[config.mk]
export PLATFORM = ihp-sg13g2
export DESIGN_NAME = rr_scheduler
export DESIGN_NICKNAME = d
export VERILOG_FILES = /design/src/rtl/rr_scheduler.sv
export SDC_FILE = /design/constraint.sdc
export NUM_CORES = 1
export LEC_CHECK = 0
export ABC_AREA = 0
export BUFFER_PORTS_ARGS = -buffer_cell sg13g2_buf_2
export CAP_MARGIN = 40
export CELL_PAD_IN_SITES_DETAIL_PLACEMENT = 1
export CELL_PAD_IN_SITES_GLOBAL_PLACEMENT = 2
export CORE_AREA = 20 20 123 116
export CTS_CLUSTER_SIZE = 6
export DETAILED_ROUTE_END_ITERATION = 7
export DIE_AREA = 0 0 143 136
export MAX_ROUTING_LAYER = Metal4
export PLACE_DENSITY_LB_ADDON = 0.12
export SKIP_CTS_REPAIR_TIMING = 1
export SYNTH_ARGS = -nofsm -noshare
export SYNTH_HDL_FRONTEND = slang
export SYNTH_SLANG_ARGS = --single-unit
[constraint.sdc]
create_clock -name clk -period 2 [get_ports clk]
set_clock_uncertainty 0.15 [all_clocks]
set_input_delay 0.3 -clock clk [delete_from_list [all_inputs] [get_ports clk]]
set_output_delay 0.3 -clock clk [all_outputs]
set_load 0.005 [all_outputs]
[src/rtl/rr_scheduler.sv]
// rr_scheduler: merges CHANNELS valid/ready input streams onto one registered
// output stream, tagging each word with its source channel.
// Default build: work-conserving round-robin that skips idle channels.
// SCHED_TDM_EN: legacy fixed-slot TDM mode. The pointer advances every cycle,
// and only the channel it names can be granted.
module rr_scheduler #(
  parameter int unsigned DATA_WIDTH = 16,
  parameter int unsigned CHANNELS   = 4
) (
  input  logic                           clk,
  input  logic                           rst_n,
  input  logic [CHANNELS*DATA_WIDTH-1:0] in_data,
  input  logic [CHANNELS-1:0]            in_valid,
  output logic [CHANNELS-1:0]            in_ready,
  output logic [DATA_WIDTH-1:0]          out_data,
  output logic [$clog2(CHANNELS)-1:0]    out_chan,
  output logic                           out_valid,
  input  logic                           out_ready
);

  localparam int unsigned CW = $clog2(CHANNELS);

  logic [CW-1:0]         ptr;
  logic [CW-1:0]         grant;
  logic                  found;
  logic                  load_en;
  logic [DATA_WIDTH-1:0] words [CHANNELS];

  // Wrap is modulo CHANNELS, so non-power-of-two counts never reach an unused index
  function automatic logic [CW-1:0] next_chan(input logic [CW-1:0] c);
    return (32'(c) == CHANNELS - 1) ? '0 : CW'(32'(c) + 1);
  endfunction

  assign load_en = !out_valid || out_ready;

  // Unpack the flat input bus into per-channel words
  always_comb begin
    for (int i = 0; i < int'(CHANNELS); i++) begin
      words[i] = in_data[i*DATA_WIDTH +: DATA_WIDTH];
    end
  end

`ifdef SCHED_TDM_EN
  // Only the slot owner may be granted
  always_comb begin
    found = in_valid[ptr];
    grant = ptr;
  end
`else
  int unsigned idx;

  // First valid channel in search order ptr, ptr+1, ... wrapping at CHANNELS
  always_comb begin
    found = 1'b0;
    grant = '0;
    idx   = 0;
    for (int unsigned k = 0; k < CHANNELS; k++) begin
      idx = 32'(ptr) + k;
      if (idx >= CHANNELS) idx = idx - CHANNELS;
      if (!found && in_valid[CW'(idx)]) begin
        found = 1'b1;
        grant = CW'(idx);
      end
    end
  end
`endif

  // Accept only the granted channel, and only when the output register can load.
  // Held at zero while reset is asserted.
  always_comb begin
    in_ready = '0;
    if (rst_n && found && load_en) in_ready[grant] = 1'b1;
  end

  // Output register and priority pointer
  always_ff @(posedge clk or negedge rst_n) begin
    if (!rst_n) begin
      out_valid <= 1'b0;
      out_data  <= '0;
      out_chan  <= '0;
      ptr       <= '0;
    end else begin
`ifdef SCHED_TDM_EN
      ptr <= next_chan(ptr);
      if (load_en) begin
        if (found) begin
          out_data  <= words[grant];
          out_chan  <= grant;
          out_valid <= 1'b1;
        end else begin
          out_valid <= 1'b0;
        end
      end
`else
      if (load_en) begin
        if (found) begin
          out_data  <= words[grant];
          out_chan  <= grant;
          out_valid <= 1'b1;
          ptr       <= next_chan(grant);
        end else begin
          out_valid <= 1'b0;
        end
      end
`endif
    end
  end

endmodule

-- Yosys cells after proc, flatten, opt, wreduce, memory -nomap -nowiden
Index checks and enable logic that the tools add are counted.
- $add $sub $neg: 8
- order comparisons: 11
- equal/unequal tests: 1
- muxes and demuxes: 28
- bitwise logic cells: 1
- reductions and logical operators: 12
- operator list (operator ; number):
    $bmux W16 S2 ; 1
    $mux W16 ; 2
    $mux W2 ; 9
    $lt A2 B3 Y1 const B ; 5
    $ge A3 B3 Y1 const B ; 4
    $mux W1 ; 10
    $bmux W1 S2 ; 4
    $sub A2 B1 Y2 const B ; 4
    $add A2 B2 Y3 const B ; 2
    $logic_and A1 B1 Y1 ; 6
    $logic_not A1 Y1 ; 4
    $mux W4 ; 1
    $add A2 B1 Y3 const B ; 1
    $ge A2 B3 Y1 const B ; 1
    $not A2 Y3 ; 1
    $add A2 B1 Y2 const B ; 1
    $demux W1 S2 ; 1
    $eq A2 B2 Y1 const B ; 1
    $ge A2 B1 Y1 const B ; 1
    $reduce_and A2 Y1 ; 1
    $logic_or A1 B1 Y1 ; 1
- register bits: 21
- input bits: 71
- output and inout bits: 23
- logic and storage cells: 65

-- Depth between registers and ports, before layout
Gate-level depths: netlist (run 1).
- depth after elaboration: 19
- gate-level depth with buffers: 8
- gate-level depth less buffers: 5

-- Worst setup path before layout (run 1)
OpenSTA, ideal clock, no wires.
- kind: input to output
- from: input port in_valid[2]
- to: output port in_ready[0]
- arrival: 918 ps
- slack: 632 ps
- stages: 6
- buffers on the path: 2
- path through: nand2b_1 > a21oi_1 > or3_1 > buf_4 > buf_4 > and4_1
- longest elaborated chain between the ends: 17
- RTL lines (item ; line ; source):
    start: declaration ; 13 ; input logic [CHANNELS-1:0] in_valid,
    $bmux W1 S2 ; 60 ; if (!found && in_valid[CW'(idx)]) begin
    $mux W1 (not written as such) ; 60 ;
    $mux W1 ; 60 ;
    $logic_not A1 Y1 ; 60 ;
    $logic_and A1 B1 Y1 ; 60 ;
    $mux W1 ; 60 ;
    $logic_not A1 Y1 ; 60 ;
    $logic_and A1 B1 Y1 ; 60 ;
    $mux W1 ; 60 ;
    $logic_not A1 Y1 ; 60 ;
    $logic_and A1 B1 Y1 ; 60 ;
    $mux W2 ; 60 ;
    $lt A2 B3 Y1 (not written as such) or $ge A2 B1 Y1 (tied branches) ; 72 ; if (rst_n && found && load_en) in_ready[grant] = 1'b1;
    $logic_and A1 B1 Y1 (not written as such) ; 72 ;
    $mux W1 (not written as such) ; 72 ;
    $demux W1 S2 ; 72 ;
    $mux W4 (*) ; 72 ;
    end: declaration ; 14 ; output logic [CHANNELS-1:0] in_ready,
Mark *: on every way between the ends. The rest lies on a longest branch, timed or not. The select of a mux whose other input is x is not followed.

-- Worst setup path after layout (run 1)
- from: register ptr[1]
- to: output port in_ready[0]
- longest elaborated chain between the ends: 19
- RTL lines (item ; line ; source):
    start: declaration ; 23 ; logic [CW-1:0] ptr;
    start signal: assignment ; 100 ; ptr <= next_chan(grant);
    parallel branches: the longest is 18 deep, another holds $add A2 B1 Y3 ; n/a ;
    $mux W4 (*) ; 72 ;
Every way passes the cells marked *. The select of a mux whose other input is x is not followed.

==> results of run 1 <==
==> cells in the final DEF (no fill, tap or decap), drive strengths merged <==
| cell type | instances |
|---|---|
| nand2 | 4 |
| o21ai | 2 |
| xnor2 | 1 |
| and4 | 2 |
| nor3 | 2 |
| a22oi | 32 |
| or3 | 1 |
| dfrbpq | 21 |
| a21oi | 3 |
| or2 | 2 |
| mux2 | 1 |
| a21o | 1 |
| and2 | 32 |
| nor2b | 4 |
| nor2 | 22 |
| buf | 122 |
| inv | 5 |
| nand2b | 4 |
| nor4 | 1 |
| a221oi | 17 |
==> sequential cells by signal, indices dropped and copies added (netlist names) <==
signal     count
ptr            2
out_valid      1
out_data      16
out_chan       2
==> cells by family after synthesis <==
kind of cell / after synthesis / share of synthesized area, %
buf+inv: 19 / 10.9
flops: 21 / 38.4
mux: 1 / 0.677
simple gates: 74 / 24.9
compound gates: 55 / 24.5
xor+xnor: 1 / 0.542
==> worst reg2reg max path, stage by stage (launching register included) <==
cell and delay [ns]:
sg13g2_dfrbpq_1 0.22, sg13g2_nand2b_1 0.10, sg13g2_a21oi_1 0.12, sg13g2_or3_1 0.16, sg13g2_buf_1 0.20, sg13g2_buf_1 0.20
sg13g2_a22oi_1 0.11, sg13g2_a221oi_1 0.15
==> area by class of cell <==
| cell class | instances | area (µm²) |
|---|---|---|
| flip-flops and latches | 21 | 1030 |
| multi-input cells | 131 | 1360 |
| inverters | 2 | 10.9 |
| clock inverters | 3 | 16.3 |
| fillers | 718 | 5810 |
| clock buffers | 5 | 72.6 |
| repair buffers | 117 | 1020 |
==> per-layer routing <==
layer | wire [µm] | part of all wire [%]
Metal2 | 4220 | 50
Metal3 | 4200 | 50
Metal5 | 0 | 0
Metal4 | 4 | 0.047
==> power breakdown <==
part	internal [mW]	total, mW	switching, mW
Combinational	0.312	0.657	0.344
Sequential	0.798	0.865	0.0669
Clock	0.0966	0.195	0.0983
==> stage by stage <==
step / hold WS [ns] / setup slack (ns) / cell area (µm²)
global placement: 0.127 / 0.397 / 3420
detailed placement: 0.128 / 0.332 / 3420
global route: 0.153 / 0.165 / 3510
floorplan: 0.120 / 0.632 / 2680
finish: 0.136 / 0.272 / 3510
CTS: 0.140 / 0.264 / 3510
==> path summary, 6_finish.rpt <==
check | slack (ns) | cells after the start | start | to
worst max-delay path | 0.27 | 6 | ptr[1] | in_ready[0]
worst min-delay path | 0.14 | 2 | out_chan[0] | out_chan[0]
worst max register to register | 0.44 | 7 | ptr[1] | out_data[7]
worst min register to register | 0.14 | 2 | out_chan[0] | out_chan[0]
max in group asynchronous | 1.08 | 3 | rst_n | out_data[13]
min in group asynchronous | 0.20 | 1 | rst_n | out_data[11]
==> flow_summary.json, run 1 <==
{
  "setup_tns_ns": 0,
  "gr_metal4_demand_resource_pct": 0,
  "route.detailed.vias_per_inst": 5.72,
  "grt_pass1_vias": 1877,
  "drc": 0,
  "ant_nets": 0,
  "tapcell.inserted": 0,
  "synth_fp_nets": 242,
  "total_placed_cells_including_tap_cells": 271,
  "setup_viol_count_final": 0,
  "area_delta_synth_final_pct": 30.9,
  "yosys_register_bits": 21,
  "syn-instance-count": 171,
  "clkSlewWorstSetupHoldPaths_ns": 0.04,
  "fmaxAchievable_mhz": 579,
  "die-height_um": 136,
  "die_area_um2": 19400,
  "clock_tree.htree_level_count": 2,
  "ios": 94,
  "total_leakage_power_nw": 353,
  "p_total_mw": 1.72,
  "grt_first_pass_wirelength_um": 12400,
  "worst_pin_slew_ns": 0.226,
  "worst_path_dominant_cell_family": "simple AND/OR/NAND/NOR gates",
  "worstSetupStartpointType": "register",
  "post_synth_most_frequent_cells": "32 x sg13g2_a22oi_1, 32 x sg13g2_and2_1, 21 x sg13g2_dfrbpq_1",
  "hold_crit_path_type": "reg -> reg",
  "dpl_wire_length_um": 7130,
  "vdd_drop_max_uv": 4370,
  "buffer_ports.inserted": 93,
  "gp_congestion": 0.694,
  "initial_core_util_pct": 28.8,
  "rows": 24,
  "synthTopCellsByArea": "sg13g2_dfrbpq_1 38%, sg13g2_a22oi_1 13%, sg13g2_and2_1 11%",
  "slew_headroom_pct": 91.0,
  "clk_latency_ns": 0.20,
  "cts_inserted_buffers": 5,
  "synth_top_cell_by_area": "sg13g2_dfrbpq_1",
  "hold_viol": 0,
  "gr-usage-all-layers_pct": 8.35,
  "rsz0062_at_grt": "false",
  "synth_top_area_share_pct": 38.4,
  "post_synth.cell_area_avg_um2": 15.7,
  "detail_route.wirelength_um": 8420,
  "post_layout_cell_count": 279,
  "synthesis.yosys.warnings": 1,
  "grt_overflow": 0,
  "numnets_final": 349,
  "synthDistinctLibCells": 27,
  "mappedNetlistArea_um2": 2680,
  "min_period_ns": 1.73,
  "drv_slew": 0,
  "die-width_um": 143,
  "clock_path_buffers": 2,
  "layout-drive-gt1-share_pct": 38.0,
  "global_route_layer_with_the_greatest_usage": "Metal2",
  "post-route-util_pct": 37.7,
  "delay_contributed_by_the_slowest_stage_of_the_critical_path_ns": 0.22,
  "crit_path_max_fanout": 8,
  "critPathKind": "reg -> out",
  "antenna_cells": 0,
  "grt_start_max_net_pins": 9,
  "cap_violations": 0,
  "status": "complete, no violations",
  "detail_route.wl_per_cell_um": 30.2,
  "cts_num_sinks": 21,
  "worstPathRequired_ns": 1.55,
  "drv_fanout": 0,
  "groute.layer.metal3.usage_pct": 10.6,
  "critPathSlowestCell": "sg13g2_dfrbpq_1",
  "globalRoutemetal2Util_pct": 13.8,
  "tritoncts_clock_tree": "done",
  "drt_pre_antenna_iters": 4,
  "synth_sequential_area_ratio_pct": 38.4,
  "dr_total_vias": 1597,
  "drt-initial-drc-count": 99,
  "timing.final.crit_share_pct": 86.4,
  "crit_chain": "nand2b_1 > a21oi_1 > or3_1 > buf_1 > and4_1 > buf_2",
  "clock_tree.root_cell": "sg13g2_buf_4",
  "dominant_register_cell_in_the_synthesized_netlist": "sg13g2_dfrbpq_1",
  "p_per_area_nw_per_um2": 489,
  "critical_path.endpoint_type": "output pin",
  "core-area_um2": 9320,
  "cp.arrival_ns": 1.28,
  "number_of_antenna_violations_at_the_first_check_in_global_routing": 0,
  "cp.buffers_inverters": 2
}
(Power assumes the default switching activity.)
==> inputs of run 2 (changes only) <==
--- a/config.mk
+++ b/config.mk
@@ -10,10 +10,10 @@
 export CAP_MARGIN = 40
 export CELL_PAD_IN_SITES_DETAIL_PLACEMENT = 1
 export CELL_PAD_IN_SITES_GLOBAL_PLACEMENT = 2
-export CORE_AREA = 20 20 123 116
+export CORE_AREA = 18 18 121 114
 export CTS_CLUSTER_SIZE = 6
 export DETAILED_ROUTE_END_ITERATION = 7
-export DIE_AREA = 0 0 143 136
+export DIE_AREA = 0 0 139 132
 export MAX_ROUTING_LAYER = Metal4
 export PLACE_DENSITY_LB_ADDON = 0.12
 export SKIP_CTS_REPAIR_TIMING = 1
==> flow_summary.json, run 2 (synthesis results as in run 1) <==
{
  "die-width_um": 139,
  "fmaxAchievable_mhz": 626,
  "gp_congestion": 0.709,
  "number_of_flip_flops_in_the_largest_register": 16,
  "cap_violations": 0,
  "rows": 25,
  "final.fill_count": 738,
  "slew_headroom_pct": 88.9,
  "cts_num_sinks": 21,
  "startpoint": "out_valid",
  "grt_start_max_net_pins": 9,
  "detail_route.wl_per_cell_um": 29.6,
  "drv_fanout": 0,
  "clock_tree.root_cell": "sg13g2_buf_4",
  "drv_slew": 0,
  "detail_route.wirelength_um": 8280,
  "hold_viol": 0,
  "dp_worst_setup_slack_ns": 0.312,
  "layout-drive-gt1-share_pct": 38.2,
  "postLayoutSetupSlackWorst_ns": 0.403,
  "setup_viol_count_final": 0,
  "setup_tns_ns": 0,
  "ios": 94,
  "clock_tree.htree_level_count": 2,
  "p_per_area_nw_per_um2": 487,
  "largest-register": "out_data",
  "vdd_drop_max_uv": 4730,
  "grt_pass1_vias": 1910,
  "status": "complete, no violations",
  "grt_first_pass_wirelength_um": 12500,
  "critical_path.endpoint_type": "output pin",
  "die-height_um": 132,
  "area_delta_synth_final_pct": 31.3,
  "rsz0062_at_grt": "false",
  "dr_total_vias": 1612,
  "gr-usage-all-layers_pct": 8.54,
  "mostFrequentLayoutCells": "96 x sg13g2_buf_2, 32 x sg13g2_and2_1, 32 x sg13g2_a22oi_1",
  "die_area_um2": 18300,
  "timing.final.crit_share_pct": 79.8,
  "route.detailed.vias_per_inst": 5.76,
  "clkSlewWorstSetupHoldPaths_ns": 0.04,
  "drt-initial-drc-count": 41,
  "hold_crit_path_type": "reg -> reg",
  "critPathKind": "reg -> out",
  "worstPathRequired_ns": 1.55,
  "numnets_final": 350,
  "ant_nets": 0,
  "tapcell.inserted": 0,
  "dpl-instance-area_um2": 3430,
  "largest_registers": "out_data x16, out_chan x2, ptr x2",
  "grt_overflow": 0,
  "clk_latency_ns": 0.19,
  "core-area_um2": 9710,
  "worst_pin_slew_ns": 0.278,
  "drc": 0,
  "cp.arrival_ns": 1.15,
  "layout.cell_area.non_filler_um2": 3520,
  "drt_pre_antenna_iters": 4,
  "final_common_cell": "sg13g2_buf_2",
  "tritoncts_clock_tree": "done",
  "post-route-util_pct": 36.2,
  "number_of_antenna_violations_at_the_first_check_in_global_routing": 0,
  "dpl_wire_length_um": 7010,
  "clock_path_buffers": 2,
  "min_period_ns": 1.60,
  "initial_core_util_pct": 27.6,
  "buffer_ports.inserted": 93,
  "worstSetupStartpointType": "register",
  "timing.hold.ws_ns": 0.145,
  "hold_path.startpoint": "out_chan[0]",
  "total_leakage_power_nw": 378,
  "crit_path_max_fanout": 7,
  "cts_inserted_buffers": 5,
  "antenna_cells": 0,
  "reg2reg_from": "ptr[1]"
}
-- run 2: cell types whose count changed in the layout (fill, tap and decap cells not counted), sizes merged --
cell  previous run  this run
buf            122       123
-- run 2: path summary, 6_finish.rpt --
| path | slack [ns] | cells after the start | endpoint |
|---|---|---|---|
| setup / recovery | 0.40 | 5 | in_ready[0] |
| hold / removal | 0.15 | 2 | out_chan[0] |
| setup reg to reg | 0.42 | 7 | out_data[11] |
| hold reg to reg | 0.15 | 2 | out_chan[0] |
| max in group asynchronous | 1.03 | 3 | out_chan[1] |
| min in group asynchronous | 0.21 | 1 | out_data[2] |
-- run 2: metrics by stage --
stage	total power, mW	std cells
finish	1.71	280
global route	1.84	280
CTS	1.74	280
detailed placement	1.54	272
global placement	1.53	272
floorplan	1.33	171
-- run 2: power breakdown --
part           total (mW)  internal (mW)  switching, mW
Sequential          0.866          0.798         0.0676
Combinational       0.650          0.312          0.338
Clock               0.196         0.0967         0.0986
-- run 2: routing by layer --
layer | wire length [µm] | GRT usage [%] | vias to the layer above
Metal1 | - | - | 866
Metal2 | 4290 | 14.2 | 740
Metal3 | 3970 | 10.7 | 6
Metal4 | 17 | 0 | 0
Metal5 | 0 | - | -
-- run 2: critical path: stages, from the launching register on --
cell and delay [ns]:
sg13g2_dfrbpq_1 0.18, sg13g2_nor2b_1 0.09, sg13g2_nor2_1 0.24, sg13g2_buf_2 0.19, sg13g2_and4_1 0.18, sg13g2_buf_2 0.08
-- run 2: final cells by class --
class,count,area [µm²],area share (%)
Inverter,2,10.9,0.309
Sequential cell,21,1030,29.2
Clock buffer,5,72.6,2.06
Timing Repair Buffer,118,1030,29.3
Multi-Input combinational cell,131,1360,38.6
Clock inverter,3,16.3,0.464
